### config.mk
export PLATFORM = asap7
export DESIGN_NAME = control_buscaminas
export DESIGN_NICKNAME = d
export VERILOG_FILES = /design/src/rtl/control_buscaminas.sv
export SDC_FILE = /design/constraint.sdc
export NUM_CORES = 1
export LEC_CHECK = 0
export BUFFER_PORTS_ARGS = -buffer_cell BUFx2_ASAP7_75t_R
export CAP_MARGIN = 20
export CORE_MARGIN = 1.5
export CORE_UTILIZATION = 55
export CORNER = WC
export DETAILED_ROUTE_END_ITERATION = 8
export PLACE_DENSITY = 0.78
export SYNTH_ARGS = -nofsm -noshare
export SYNTH_HDL_FRONTEND = slang
export SYNTH_SLANG_ARGS = --single-unit
### constraint.sdc
# times in ps, capacitances in fF
create_clock -name clk -period 2320 [get_ports clk]
set_input_delay 232 -clock clk [delete_from_list [all_inputs] [get_ports clk]]
set_output_delay 232 -clock clk [all_outputs]
set_load 2 [all_outputs]
### src/rtl/control_buscaminas.sv
// Minesweeper game controller: board generation handshake, cursor, reveal/flag masks
// and win/lose decision for a DIM x DIM board.
module control_buscaminas #(
    parameter int unsigned DIM     = 8,
    parameter int unsigned AW      = $clog2(DIM),
    parameter int unsigned MINAS_W = 4
) (
    input  logic                 clk,
    input  logic                 rst,
    input  logic                 inicio,
    input  logic [MINAS_W-1:0]   num_minas,
    input  logic                 btn_arriba,
    input  logic                 btn_abajo,
    input  logic                 btn_izq,
    input  logic                 btn_der,
    input  logic                 btn_revelar,
    input  logic                 btn_bandera,
    output logic                 gen_start,
    input  logic                 gen_done,
    output logic [2*AW-1:0]      cell_addr,
    input  logic                 cell_mina,
    input  logic [3:0]           cell_cuenta,
    output logic [AW-1:0]        cursor_fila,
    output logic [AW-1:0]        cursor_col,
    output logic [DIM*DIM-1:0]   revelada,
    output logic [DIM*DIM-1:0]   bandera,
    output logic [3:0]           ult_cuenta,
    output logic [2:0]           estado,
    output logic                 gano,
    output logic                 perdio
);

    localparam int unsigned CELLS = DIM * DIM;
    localparam int unsigned CW    = $clog2(CELLS) + 1;

    typedef enum logic [2:0] {
        StIdle = 3'd0,
        StGen  = 3'd1,
        StPlay = 3'd2,
        StRead = 3'd3,
        StEval = 3'd4,
        StWin  = 3'd5,
        StLose = 3'd6
    } estado_e;

    estado_e              r_estado, w_estado;
    logic [AW-1:0]        r_fila, w_fila;
    logic [AW-1:0]        r_col, w_col;
    logic [CELLS-1:0]     r_rev, w_rev;
    logic [CELLS-1:0]     r_flag, w_flag;
    logic [3:0]           r_ult, w_ult;
    logic                 r_gen_start, w_gen_start;
    logic [2*AW-1:0]      r_addr, w_addr;
    logic                 r_gano, w_gano;
    logic                 r_perdio, w_perdio;
    logic [CW-1:0]        r_cont, w_cont;
    logic [MINAS_W-1:0]   r_minas, w_minas;

    logic [2*AW-1:0]      w_idx;
    logic [CW-1:0]        w_cont_inc;
    logic [31:0]          w_minas_lim;
    logic [31:0]          w_objetivo;

    // With DIM a power of two, {fila,col} equals fila*DIM+col.
    assign w_idx      = {r_fila, r_col};
    assign w_cont_inc = r_cont + CW'(1);

    // Safe-cell target; a full board of mines is clamped to leave one safe cell.
    always_comb begin
        w_minas_lim = 32'(r_minas);
        if (w_minas_lim >= CELLS) begin
            w_minas_lim = CELLS - 1;
        end
        w_objetivo = CELLS - w_minas_lim;
    end

    always_comb begin
        w_estado    = r_estado;
        w_fila      = r_fila;
        w_col       = r_col;
        w_rev       = r_rev;
        w_flag      = r_flag;
        w_ult       = r_ult;
        w_gen_start = 1'b0;
        w_addr      = r_addr;
        w_cont      = r_cont;
        w_minas     = r_minas;

        if (inicio && (r_estado != StGen)) begin
            w_estado    = StGen;
            w_gen_start = 1'b1;
            w_fila      = '0;
            w_col       = '0;
            w_rev       = '0;
            w_flag      = '0;
            w_ult       = '0;
            w_cont      = '0;
            w_minas     = num_minas;
        end else begin
            case (r_estado)
                StGen: begin
                    if (gen_done) begin
                        w_estado = StPlay;
                    end
                end
                StPlay: begin
                    // A no-op reveal still consumes the cycle's single action.
                    if (btn_revelar) begin
                        if (!r_rev[w_idx] && !r_flag[w_idx]) begin
                            w_addr   = w_idx;
                            w_estado = StRead;
                        end
                    end else if (btn_bandera) begin
                        if (!r_rev[w_idx]) begin
                            w_flag[w_idx] = ~r_flag[w_idx];
                        end
                    end else if (btn_arriba) begin
                        w_fila = r_fila - AW'(1);
                    end else if (btn_abajo) begin
                        w_fila = r_fila + AW'(1);
                    end else if (btn_izq) begin
                        w_col = r_col - AW'(1);
                    end else if (btn_der) begin
                        w_col = r_col + AW'(1);
                    end
                end
                StRead: begin
                    w_estado = StEval;
                end
                StEval: begin
                    w_rev[r_addr] = 1'b1;
                    if (cell_mina) begin
                        w_estado = StLose;
                    end else begin
                        w_ult    = cell_cuenta;
                        w_cont   = w_cont_inc;
                        w_estado = (32'(w_cont_inc) == w_objetivo) ? StWin : StPlay;
                    end
                end
                default: ;
            endcase
        end

        w_gano   = (w_estado == StWin);
        w_perdio = (w_estado == StLose);
    end

    always_ff @(posedge clk or posedge rst) begin
        if (rst) begin
            r_estado    <= StIdle;
            r_fila      <= '0;
            r_col       <= '0;
            r_rev       <= '0;
            r_flag      <= '0;
            r_ult       <= '0;
            r_gen_start <= 1'b0;
            r_addr      <= '0;
            r_gano      <= 1'b0;
            r_perdio    <= 1'b0;
            r_cont      <= '0;
            r_minas     <= '0;
        end else begin
            r_estado    <= w_estado;
            r_fila      <= w_fila;
            r_col       <= w_col;
            r_rev       <= w_rev;
            r_flag      <= w_flag;
            r_ult       <= w_ult;
            r_gen_start <= w_gen_start;
            r_addr      <= w_addr;
            r_gano      <= w_gano;
            r_perdio    <= w_perdio;
            r_cont      <= w_cont;
            r_minas     <= w_minas;
        end
    end

    assign gen_start   = r_gen_start;
    assign cell_addr   = r_addr;
    assign cursor_fila = r_fila;
    assign cursor_col  = r_col;
    assign revelada    = r_rev;
    assign bandera     = r_flag;
    assign ult_cuenta  = r_ult;
    assign estado      = r_estado;
    assign gano        = r_gano;
    assign perdio      = r_perdio;

endmodule

== After elaboration in Yosys (flattened, before gate mapping) ==
Cells that the tools add are included.
Operators by class
  eq/ne operators: 14
  $add $sub $neg: 6
  multiplexer cells: 44
  reduce and logical (&&, ||, !) cells: 16
  bitwise gates (word level): 3
  order comparisons: 4
Operators with widths (number)
  two-way mux 64 bit: 7
  bitwise mux 64 bit: 1
  OR 64 bit: 1
  two-way mux 3 bit: 20
  equality test 7 x 32 -> 1 bit: 1
  two-way mux 7 bit: 3
  less-than comparator 6 x 7 -> 1 bit, second input constant: 2
  binary-select mux 1 bit (select 6 bit): 2
  demux 1 bit (select 6 bit): 2
  >= comparator 6 x 1 -> 1 bit, second input constant: 2
  two-way mux 4 bit: 3
  case mux 3 bit (4 select lines): 1
  AND reduction 4 bit: 3
  != test 2 x 1 -> 1 bit, second input constant: 5
  equality test 3 bit, second input constant: 3
  subtractor 7 x 4 -> 8 bit, first input constant: 1
  adder 7 x 1 -> 7 bit, second input constant: 1
  adder 3 x 1 -> 3 bit, second input constant: 2
  equality test 3 x 2 -> 1 bit, second input constant: 2
  AND reduction 6 bit: 1
  nonzero test 2 bit: 3
  nonzero test 3 bit: 2
  subtractor 3 x 1 -> 3 bit, second input constant: 2
  two-way mux 1 bit: 5
  7 further kinds: 12
Storage, ports and cells
  input port bits: 19
  logic and storage cells: 99
  flip-flop bits (word level): 161
  output and inout port bits: 150

== Longest topological paths before layout ==
Gate-level depths: netlist (run 1).
  depth in word-level cells: 10
  mapped depth: 12
  depth with buffers taken out: 8

== Least setup slack after synthesis (run 1) ==
OpenSTA, ideal clock, no wires.
  path kind: flip-flop to flip-flop
  start: register r_col[1], in the netlist cursor_col[1]
  end: register r_addr[0], in the netlist cell_addr[0]
  library setup time: 38.1 ps
  stages on the path, launching flop included: 11
  period minus slack after synthesis: 588.6 ps
  path slack: 1731.4 ps
  arrival: 550.5 ps
  cells stage by stage: DFFASRHQNx1 -> BUFx3 -> AND2x2 -> OA211x2 -> AO21x1 -> OA21x2 -> OR4x1 -> OR4x1 -> OR3x1 -> BUFx6f -> AOI21x1
Between the ends
  cells in the longest elaborated chain, start to end: 5
Ends and longest elaborated chain
  from (decl): RTL line 48  | logic [AW-1:0] r_col, w_col;
  from (signal assigned): RTL line 165  | r_col <= w_col;
  binary-select mux 1 bit (select 6 bit): RTL line 109  | if (!r_rev[w_idx] && !r_flag[w_idx]) begin
  two-way mux 1 bit (implied by the code): RTL line 109
  zero test 1 bit, on equally long branches
  logical AND 1 bit (*): RTL line 109
  AND reduction 4 bit (no source line) (*)
  to (signal assigned): RTL line 170  | r_addr <= w_addr;
  to (decl): RTL line 53  | logic [2*AW-1:0] r_addr, w_addr;
Mark *: on every way between the ends. The rest lies on a longest branch, timed or not. The select of a mux whose other input is x is not followed.
A chain may end at the register's enable or synchronous reset.

== Worst setup path after layout (run 1) ==
  start: register r_col[1], in the netlist cursor_col[1]
  end: register r_flag[0], in the netlist bandera[0]
Between the ends
  cells in the longest elaborated chain, start to end: 10
Ends and longest elaborated chain
  less-than comparator 6 x 7 -> 1 bit (implied by the code) / >= comparator 6 x 1 -> 1 bit (equally long branches): RTL line 115  | w_flag[w_idx] = ~r_flag[w_idx];
  logical AND 1 bit (implied by the code): RTL line 115
  two-way mux 1 bit (implied by the code): RTL line 115
  demux 1 bit (select 6 bit): RTL line 115
  bitwise mux 64 bit: RTL line 115
  two-way mux 64 bit: RTL line 114  | if (!r_rev[w_idx]) begin
  two-way mux 64 bit: RTL line 113  | end else if (btn_bandera) begin
  two-way mux 64 bit: RTL line 108  | if (btn_revelar) begin
  two-way mux 64 bit: RTL line 100  | case (r_estado)
  two-way mux 64 bit: RTL line 89  | if (inicio && (r_estado != StGen)) begin
  to (signal assigned): RTL line 167  | r_flag <= w_flag;
  to (decl): RTL line 50  | logic [CELLS-1:0] r_flag, w_flag;
Parallel ways exist; a longest one is shown, timed or not. The select of a mux whose other input is x is not followed.

==> results of run 1 <==
==> registers in the layout, indices dropped and copies added, names as in the netlist <==
signal and cells:
ult_cuenta 4, bandera 64, gano 1, cursor_fila 3
cell_addr 6, perdio 1, gen_start 1, cursor_col 3
revelada 64, r_minas 4, r_cont 7, estado 3
==> layout make-up <==
type / instances / area, um2 / share of cell area
clock inverter: 12 / 1.82 / 0.0104
clock buffer: 20 / 3.85 / 0.0221
sequential: 161 / 61.0 / 0.350
inverter: 169 / 7.51 / 0.0430
tie: 161 / 7.04 / 0.0404
multi-input combinational: 723 / 76.2 / 0.437
timing repair buffer: 182 / 13.5 / 0.0774
tap: 122 / 3.56 / 0.0204
==> worst max path at each step <==
| stage | start | end | slack, ps | depth (start not counted) |
|---|---|---|---|---|
| after floorplan | rst | bandera[0] | 1316 | 1 |
| after global placement | cursor_col[1] | bandera[62] | 1429 | 10 |
| after detailed placement | cursor_col[1] | bandera[60] | 1409 | 10 |
| after CTS | cursor_col[1] | bandera[60] | 1403 | 10 |
| after global routing | cursor_col[1] | bandera[60] | 1340 | 10 |
| final | cursor_col[1] | bandera[0] | 1362 | 10 |
==> layer usage <==
| layer | track usage | vias up | part of all wire |
|---|---|---|---|
| M7 | 0 | - | 0 |
| M6 | 0 | 0 | 0 |
| M5 | 0.0244 | 0 | 0.031 |
| M4 | 0.0389 | 136 | 0.13 |
| M3 | 0.234 | 973 | 0.49 |
| M2 | 0.269 | 6471 | 0.34 |
| M1 | - | 4286 | - |
==> placed cells by master, fill, tap and decap left out, types with 64 or more instances in the layout <==
cell type,count
OA21x2_ASAP7_75t_R,71
AOI211x1_ASAP7_75t_R,64
DFFASRHQNx1_ASAP7_75t_R,161
NOR2x1_ASAP7_75t_R,73
AND3x1_ASAP7_75t_R,89
INVx1_ASAP7_75t_R,165
OR2x2_ASAP7_75t_R,66
TIEHIx1_ASAP7_75t_R,161
AND4x1_ASAP7_75t_R,78
BUFx2_ASAP7_75t_R,177
==> cells by family (layout without fill, tap and decap cells) <==
family | Yosys count | count (layout) | synth area share
AOI/OAI and AO/OA | 251 | 251 | 0.208
xor gates and xnor gates | 16 | 16 | 0.0167
adders and majority gates | 1 | 1 | 0.000853
buffers and inverters | 270 | 383 | 0.108
DFF | 161 | 161 | 0.397
other | 1 | 161 | 0.000284
and+or+nand+nor | 455 | 455 | 0.269
==> power groups by stage <==
stage	logic [mW]	clock network [mW]	registers (mW)
floorplan	0.0557	0	0.0489
global placement	0.0567	0	0.0528
detailed placement	0.0572	0	0.0530
CTS	0.0573	0.0568	0.0520
global route	0.0602	0.0588	0.0525
finish	0.0575	0.0565	0.0521
==> worst max-delay path: stages, from the launching register on <==
cell	delay (ps)
DFFASRHQNx1_ASAP7_75t_R	129
BUFx2_ASAP7_75t_R	123
NOR2x1_ASAP7_75t_R	86
OA211x2_ASAP7_75t_R	85
AO21x1_ASAP7_75t_R	36
OA21x2_ASAP7_75t_R	36
OR4x1_ASAP7_75t_R	75
NOR2x2_ASAP7_75t_R	80
BUFx6f_ASAP7_75t_R	130
AND3x1_ASAP7_75t_R	69
OR2x2_ASAP7_75t_R	29
==> metrics by stage <==
stage                     cells   util  hold WS (ps)
after floorplan            1315      -          81.6
after global placement     1518  0.614          83.8
after detailed placement   1518  0.614          85.9
after CTS                  1550  0.635          85.7
after global routing       1550  0.635          88.5
final                      1550  0.635          85.6
==> parameters.txt, run 1 <==
Parameter                              Value

Synthesis
  Share of flip-flops with an asynchronous set or reset ... 1.00
  Number of warnings printed during yosys synthesis ... 1
  Syn avg cell area ... 0.133 um2
  Share of synthesized area occupied by flip-flops and latches ... 0.397
  Post-Syn Instances ... 1,155
  Top FF cell, synth ... DFFASRHQNx1_ASAP7_75t_R
  Dominant cell type by area after synthesis ... DFFASRHQNx1_ASAP7_75t_R
  Cell variety after synth ... 36
  Synth Cell Area ... roughly 150 um2
  Ranking of synthesized cells by instance count ... INVx1_ASAP7_75t_R (168), DFFASRHQNx1_ASAP7_75t_R (161), AND3x1_ASAP7_75t_R (89)
  Flip-flop and latch count after synthesis ... 161
  Area share of the largest cell type after synthesis ... 0.397
  Leading cell types by total area after synthesis ... DFFASRHQNx1_ASAP7_75t_R (40%), AOI211x1_ASAP7_75t_R (7.3%), AND4x1_ASAP7_75t_R (5.2%)
  Most frequently used cell type in the post-synthesis netlist ... INVx1_ASAP7_75t_R

Floorplan
  Full die area ... 389 um2
  Core area ... 275 um2
  Standard-cell rows ... 61
  Die width ... about 20 um
  Top-Level Pins ... ~170
  Vertical die dimension ... 19.7 um
  Initial Utilization ... 0.560

Worst hold path
  Cell count of the worst hold path ... 1
  Hold/Removal Path Class ... reg -> reg
  Worst Hold End ... revelada[4]
  Min-delay src ... revelada[4]

Layout
  Area growth from synthesis to final layout ... 13.4%
  Final Net Count ... 1,434
  Ratio of cells with drive above 1 in the final layout ... 0.315
  Fill cells ... about 1,500
  Final Instance Area ... 174 um2
  Number of diodes added for antenna fixing ... 0

Run
  # Max-Cap Violations ... 0

Power and ir drop
  Clk network pwr share ... 0.340
  Sw frac ... 0.436
  Internal Dissipation ... just over 0.09 mW
  Total power density per cell area ... 952 nW/um2
  Share of power burned in registers ... 0.314
  Post-layout total power ... roughly 0.17 mW
  Maximum ir drop on the vdd rail ... 0.000738 V
  Net switching power figure ... 0.0725 mW
  Leakage dissipation ... about 2100 nW
  Combinational cell fraction of total power ... 0.346

Clocking
  Worst skew pair latency ... ~130 ps
  Number of levels the H-tree was split into ... 4
  Setup Buffers After CTS ... 0
  Number of clock sinks seen by CTS ... 161
  Clock slew seen by the registers of the worst setup and hold paths ... 25 ps
  Total of hold buffers inserted after clock tree synthesis ... 0
  Number of buffers inserted during clock tree synthesis ... 17
  Post-cts resize count ... 0
  CTS tree ... built
  Max clock buf depth ... 2
  CTS root buffer ... BUFx4_ASAP7_75t_R

Worst setup path
  Maximum fanout encountered on the critical timing path ... 110
  Arrival time at the worst endpoint ... 1051 ps
  Worst flop-to-flop path startpoint ... cursor_col[1]
  Number of cells on the worst reg-to-reg path ... 10
  CP Launch Type ... flop
  Slack of the worst reg-to-reg path ... ~1400 ps
  Destination of the worst register-to-register timing path ... bandera[0]
  Crit Path Class ... reg -> reg
  Worst EP required ... between 2000 and 2500 ps
  Kind of end point of the critical path ... flop

Timing
  Fmax ... 1.04 GHz
  Worst Tran Pin Value ... ~280 ps
  Fin Setup TNS ... 0 ps
  RSZ-0062 raised after global routing ... false
  Share of the cycle needed by the critical path after routing ... 0.413
  Final-report hold violation count ... 0
  Time the worst path needs with I/O delays and setup ... ~960 ps
  Worst rel slew slack ... 0.138
  Setup-failing EPs final ... 0
  Clock skew ... roughly 9.3 ps
  Final Worst Setup Slack ... between 1000 and 1500 ps
  Slew Viols, Final ... 0

Route
  DRT iter0 DRCs ... between 200 and 300
  Vias post-DR ... roughly 12,000
  M3 Wirelength ... between 1.5 and 2 mm
  Total length of routed wires ... approximately 3.8 mm
  Routed length per instance ... roughly 2.4 um
  Number of detailed-route iterations in the first pass ... 6
  Post-detailed-route count of antenna-violating nets ... 0
  Post-route DRC ... 0
  Amount of wire on M4 after detailed routing ... 501 um
  Number of vias per cell ... 7.66
  M2 Routed Length ... about 1.3 mm

Global routing
  Maximum number of pins on one net before global-route repair ... 111
  Vias in the first global route ... slightly above 10,000
  Wire length of the first global-routing pass ... 5.76 mm
  Global Route Usage Sum ... 0.116
  Total gr overflow ... 0

Placed design
  Number of port buffers ... 168
  Post-Place Cell Area ... 169 um2
  Setup slack after placement ... 1409 ps
  Post-detailed-placement half-perimeter wirelength ... approximately 2.6 mm
  Routability Congestion ... 0.577

Status
  Outcome ... complete, no violations
Power figures use the tool's default switching activity.
==> run 2, diff against run 1 <==
- CORE_UTILIZATION: 55 -> 53
- PLACE_DENSITY: 0.78 -> 0.79
- clock period: 2320 -> 860 ps (I/O delays scaled with it)
==> run 2 against run 1 <==
  * Combinational power grew to 2.7 times the previous value
  * Highest routed layer unchanged
  * Largest cell class unchanged
  * Routed wire length rose by 1.4%
  * Core utilization down 1.9 points
  * Clock-buffer cell count increased by 2
  * Critical path depth unchanged
  * Sequential share of layout area shrank 0.21 points
==> parameters.txt, run 2 (synthesis results as in run 1) <==
Parameter                              Value

Worst setup path
  Worst EP required ... 954 ps
  Worst setup path startpoint ... cursor_col[1]
  Capturing instance or port of the critical path ... bandera[21]
  Maximum fanout encountered on the critical timing path ... 46
  Crit Path Class ... reg -> reg
  Arrival time at the worst endpoint ... just under 900 ps
  Kind of end point of the critical path ... flop
  Number of cells on the worst reg-to-reg path ... 10
  Delay of the slowest critical-path stage ... 94 ps
  CP Launch Type ... flop
  Critical path, cell by cell ... BUFx2 > NOR2x1 > OA211x2 > AO21x1 > OA21x2 > OR4x1 > NOR2x2 > BUFx5 > AND3x1 > OR2x2
  Slack of the worst reg-to-reg path ... 68 ps
  Worst flop-to-flop path startpoint ... cursor_col[1]
  Destination of the worst register-to-register timing path ... bandera[21]
  Slowest cell on crit path ... DFFASRHQNx1_ASAP7_75t_R

Route
  Post-route DRC ... 0
  Number of vias per cell ... 7.65
  Top layer reached by signal wires ... M5
  Routed length per instance ... between 2 and 2.5 um
  Number of detailed-route iterations in the first pass ... 6
  Post-detailed-route count of antenna-violating nets ... 0
  Amount of wire on M4 after detailed routing ... 498 um
  M2 Routed Length ... 1.31 mm
  Total length of routed wires ... approximately 3.8 mm
  M3 Wirelength ... 1.88 mm
  Vias post-DR ... 12,000
  DRT iter0 DRCs ... 445

Placed design
  Post-detailed-placement half-perimeter wirelength ... ~2.7 mm
  Routability Congestion ... roughly 0.57
  Post-Place Cell Area ... roughly 170 um2
  Number of port buffers ... 168

Layout
  Final Net Count ... 1,450
  Area growth from synthesis to final layout ... 14.1%
  Fill cells ... 1,513
  Most common library cell in the layout ignoring fill and taps ... BUFx2_ASAP7_75t_R
  Final Instance Area ... 176 um2
  Storage cell area ... 61.0 um2
  Number of diodes added for antenna fixing ... 0
  Area occupied by multi-input gates ... 76.2 um2
  Commonest non-fill, non-tap cells in the layout ... BUFx2_ASAP7_75t_R (189), INVx1_ASAP7_75t_R (165), DFFASRHQNx1_ASAP7_75t_R (161), TIEHIx1_ASAP7_75t_R (161), AND3x1_ASAP7_75t_R (89)
  Ratio of cells with drive above 1 in the final layout ... 0.322

Timing
  Setup-failing EPs final ... 0
  Time the worst path needs with I/O delays and setup ... just under 800 ps
  Fmax ... 1.26 GHz
  Worst Tran Pin Value ... between 200 and 300 ps
  Clock skew ... 9.38 ps
  Worst rel slew slack ... 0.150
  Slew Viols, Final ... 0
  Worst Hold Slack ... around 12 ps
  Fin Setup TNS ... 0 ps
  RSZ-0062 raised after global routing ... false
  Final-report hold violation count ... 0
  Share of the cycle needed by the critical path after routing ... 0.921

Clocking
  CTS root buffer ... BUFx4_ASAP7_75t_R
  Number of buffers inserted during clock tree synthesis ... 17
  Post-cts resize count ... 0
  CTS tree ... built
  Max clock buf depth ... 2
  Worst skew pair latency ... 129 ps
  Number of levels the H-tree was split into ... 4
  Clock slew seen by the registers of the worst setup and hold paths ... 24 ps
  Number of clock sinks seen by CTS ... 161

Run
  # Max-Cap Violations ... 0

Worst hold path
  Hold/Removal Path Class ... in -> async

Power and ir drop
  Total power density per cell area ... 2540 nW/um2
  Combinational cell fraction of total power ... 0.347
  Maximum ir drop on the vdd rail ... 0.00145 V
  Net switching power figure ... 0.192 mW
  Sw frac ... 0.432
  Clk network pwr share ... 0.340
  Share of power burned in registers ... 0.313
  Leakage dissipation ... 2140 nW
  Internal Dissipation ... around 0.25 mW

Floorplan
  Vertical die dimension ... ~20 um
  Top-Level Pins ... 169
  Initial Utilization ... 0.540
  Standard-cell rows ... 62
  Full die area ... 402 um2
  Core area ... 285 um2
  Die width ... 20.0 um

Global routing
  Total gr overflow ... 0
  Vias in the first global route ... around 10,000
  Global Route Usage Sum ... 0.112
  Wire length of the first global-routing pass ... 5.77 mm
  Maximum number of pins on one net before global-route repair ... 71

Status
  Outcome ... complete, no violations
## run 2: cell types whose count changed in the layout (fill, tap and decap cells not counted)
| cell | delta |
|---|---|
| INVx5_ASAP7_75t_R | -1 |
| CKINVDCx5p33_ASAP7_75t_R | -1 |
| INVx6_ASAP7_75t_R | +2 |
| CKINVDCx6p67_ASAP7_75t_R | -1 |
| BUFx2_ASAP7_75t_R | +12 |
| BUFx5_ASAP7_75t_R | +7 |
| INVx4_ASAP7_75t_R | -2 |
| BUFx3_ASAP7_75t_R | -2 |
| BUFx8_ASAP7_75t_R | +1 |
## run 2: final cells by class
type | instances | share of cell area
clock buffer | 22 | 0.0233
clock inverter | 9 | 0.00631
inverter | 169 | 0.0428
multi-input combinational | 723 | 0.434
sequential | 161 | 0.348
tap | 124 | 0.0206
tie | 161 | 0.0401
timing repair buffer | 198 | 0.0851
## run 2: through the flow
stage                     worst slack (ps)  std cells   util  power, mW
after floorplan                       2.12       1315      -      0.279
after global placement                 107       1528  0.596      0.294
after detailed placement              94.9       1528  0.596      0.295
after CTS                             89.7       1563  0.615      0.445
after global routing                  62.2       1567  0.616      0.460
final                                 68.2       1567  0.616      0.446
## run 2: worst max-delay path, delay by kind of cell, from the launching register on
| kind | cells | cell delay [ps] |
|---|---|---|
| and+or+nand+nor | 5 | 303 |
| DFF | 1 | 94 |
| buffers and inverters | 2 | 174 |
| AOI/OAI and AO/OA | 3 | 160 |
## run 2: how the worst min path moves through the flow
stage	cells after the start	startpoint	slack, ps	to
finish	2	rst	12	gen_start
global route	3	num_minas[3]	7	r_minas[3]
floorplan	1	revelada[2]	82	revelada[2]
detailed placement	1	revelada[2]	87	revelada[2]
CTS	2	cell_cuenta[0]	3	ult_cuenta[0]
global placement	1	revelada[7]	85	revelada[7]
## run 2: repair_timing
action	4_1_cts	5_1_grt
endpoints found under the hold margin	4	4
setup buffers	0	0
hold buffers	4	4
## run 2: power groups by stage
stage	clock network [mW]	registers [mW]	logic, mW
2_1_floorplan	0	0.131	0.148
3_3_place_gp	0	0.142	0.152
3_5_place_dp	0	0.142	0.153
4_1_cts	0.152	0.140	0.154
5_1_grt	0.158	0.141	0.162
6_report	0.151	0.140	0.155
## run 2: layer usage
metal / vias up / global-route usage
M2: 6462 / 0.260
M4: 160 / 0.0353
M7: - / 0
M3: 1055 / 0.225
M5: 0 / 0.0255
M6: 0 / 0
M1: 4317 / -
==> run 3, diff against run 2 <==
- CORE_UTILIZATION: 53 -> 55
- PLACE_DENSITY: 0.79 -> 0.78
- clock period: 860 -> 900 ps (I/O delays scaled with it)
==> run 3 against run 2 <==
  * Cell count fell by 0.32%
  * Fmax fell by 0.82%
  * Largest power group is now clock
  * Critical endpoint is now bandera[5]
  * Critical path depth did not move
  * Combinational power fell by 5%
  * Critical path type unchanged
  * Cell area rose by 0.42%
  * Clock-buffer cell count fell by 4
  * Register-to-register slack improved by 33 ps
==> parameters.txt, run 3 (synthesis results as in run 1) <==
Parameter                              Value

Worst setup path
  Crit path depth ... 10
  Critical path, cell by cell ... BUFx3 > NOR2x1 > OA211x2 > AO21x1 > OA21x2 > OR4x1 > NOR2x2 > BUFx6f > AND3x1 > OR2x2
  Maximum fanout encountered on the critical timing path ... 51
  Slowest cell on crit path ... NOR2x1_ASAP7_75t_R
  Arrival time at the worst endpoint ... 894 ps
  Worst flop-to-flop path startpoint ... cursor_col[2]
  Worst setup path startpoint ... cursor_col[2]
  Crit Path Class ... reg -> reg
  Delay of the slowest critical-path stage ... around 94 ps
  Destination of the worst register-to-register timing path ... bandera[5]
  CP Launch Type ... flop
  Slack of the worst reg-to-reg path ... 102 ps
  Kind of end point of the critical path ... flop
  Number of cells on the worst reg-to-reg path ... 10
  Buffer and inverter count on the worst path ... 2
  Cell family contributing the most delay on the critical path ... simple AND/OR/NAND/NOR gates
  Worst EP required ... 995 ps
  Capturing instance or port of the critical path ... bandera[5]

Clocking
  Number of buffers inserted during clock tree synthesis ... 17
  Number of levels the H-tree was split into ... 4
  Max clock buf depth ... 2
  Clock slew seen by the registers of the worst setup and hold paths ... 28 ps
  Number of clock sinks seen by CTS ... 161
  CTS tree ... built
  CTS root buffer ... BUFx4_ASAP7_75t_R
  Worst skew pair latency ... 130 ps

Floorplan
  Standard-cell rows ... a little over 60
  Vertical die dimension ... 19.7 um
  Die width ... 19.7 um
  Full die area ... just under 400 um2
  Top-Level Pins ... 169
  Core area ... 275 um2
  Initial Utilization ... 0.560

Route
  M3 Wirelength ... 1.89 mm
  DRT iter0 DRCs ... around 250
  Total length of routed wires ... 3.79 mm
  Post-route DRC ... 0
  Number of detailed-route iterations in the first pass ... 4
  Amount of wire on M4 after detailed routing ... 470 um
  Post-detailed-route count of antenna-violating nets ... 0
  Vias post-DR ... 12,000
  Number of vias per cell ... 7.66
  Routed length per instance ... between 2 and 2.5 um
  M2 Routed Length ... 1.32 mm

Global routing
  Total gr overflow ... 0
  Wire length of the first global-routing pass ... a little under 6 mm
  Global Route Usage Sum ... 0.117
  Maximum number of pins on one net before global-route repair ... 56
  Vias in the first global route ... 10,500

Timing
  Setup-failing EPs final ... 0
  Worst Hold Slack ... 4.03 ps
  Fmax ... approximately 1.3 GHz
  Slew Viols, Final ... 0
  Share of the cycle needed by the critical path after routing ... 0.887
  Time the worst path needs with I/O delays and setup ... 798 ps
  Fin Setup TNS ... 0 ps
  Clock skew ... approximately 9.5 ps
  Final-report hold violation count ... 0
  RSZ-0062 raised after global routing ... false
  Worst Tran Pin Value ... 316 ps
  Worst rel slew slack ... 0.0130

Power and ir drop
  Leakage dissipation ... 2140 nW
  Maximum ir drop on the vdd rail ... ~0.0014 V
  Total power density per cell area ... 2450 nW/um2

Placed design
  Post-detailed-placement half-perimeter wirelength ... around 2.7 mm
  Routability Congestion ... 0.572
  Number of port buffers ... 168

Layout
  Commonest non-fill, non-tap cells in the layout ... BUFx2_ASAP7_75t_R (181), INVx1_ASAP7_75t_R (165), DFFASRHQNx1_ASAP7_75t_R (161), TIEHIx1_ASAP7_75t_R (161), AND3x1_ASAP7_75t_R (89)
  Final Net Count ... 1,446
  Number of diodes added for antenna fixing ... 0
  Area growth from synthesis to final layout ... 14.5%
  Ratio of cells with drive above 1 in the final layout ... 0.321
  Most common library cell in the layout ignoring fill and taps ... BUFx2_ASAP7_75t_R

Worst hold path
  Hold/Removal Path Class ... in -> async

Status
  Outcome ... complete, no violations

Run
  # Max-Cap Violations ... 0
-- run 3: worst reg2reg max path, stage delays in order (launching register included) --
cell and delay, ps:
DFFASRHQNx1_ASAP7_75t_R 89, BUFx3_ASAP7_75t_R 94, NOR2x1_ASAP7_75t_R 98, OA211x2_ASAP7_75t_R 84
AO21x1_ASAP7_75t_R 35, OA21x2_ASAP7_75t_R 37, OR4x1_ASAP7_75t_R 80, NOR2x2_ASAP7_75t_R 57
BUFx6f_ASAP7_75t_R 71, AND3x1_ASAP7_75t_R 91, OR2x2_ASAP7_75t_R 30
-- run 3: cell type report --
class	count	area, um2
tap	122	3.56
tie	161	7.04
fill	1546	98.6
multi-input combinational	723	76.2
sequential	161	61.0
clock buffer	18	3.57
clock inverter	14	2.87
timing repair buffer	194	14.5
inverter	169	7.51
-- run 3: power by group --
group,internal (mW),switching (mW)
Sequential,0.116,0.0174
Combinational,0.0456,0.100
Clock,0.0744,0.0766
-- run 3: routing by layer --
layer	share of wire	global-route usage	up-vias
M1	-	-	4310
M2	0.35	0.271	6554
M3	0.50	0.241	970
M4	0.12	0.0335	136
M5	0.029	0.0236	0
M6	0	0	0
M7	0	0	-
-- run 3: what timing repair did --
item | in CTS | in global routing
hold endpoints to repair | 4 | 3
hold buffers | 4 | 3
resized for setup | 0 | 0
setup buffers | 0 | 0
-- run 3: worst min path at each step --
stage / start / to / slack, ps / depth (start not counted)
finish: rst / revelada[0] / 4 / 2
global route: cell_cuenta[1] / ult_cuenta[1] / 0.9 / 2
CTS: cell_cuenta[2] / ult_cuenta[2] / 5 / 2
detailed placement: revelada[2] / revelada[2] / 86 / 1
global placement: revelada[2] / revelada[2] / 85 / 1
floorplan: revelada[2] / revelada[2] / 82 / 1
-- run 3: stage by stage --
stage | setup WS (ps) | cell area (um2) | util | power (mW) | std cells
2_1_floorplan | 38.1 | 161 | - | 0.267 | 1315
3_3_place_gp | 144 | 169 | 0.616 | 0.280 | 1523
3_5_place_dp | 138 | 169 | 0.616 | 0.282 | 1523
4_1_cts | 131 | 176 | 0.641 | 0.431 | 1559
5_1_grt | 94.6 | 176 | 0.641 | 0.445 | 1562
6_report | 102 | 176 | 0.641 | 0.432 | 1562
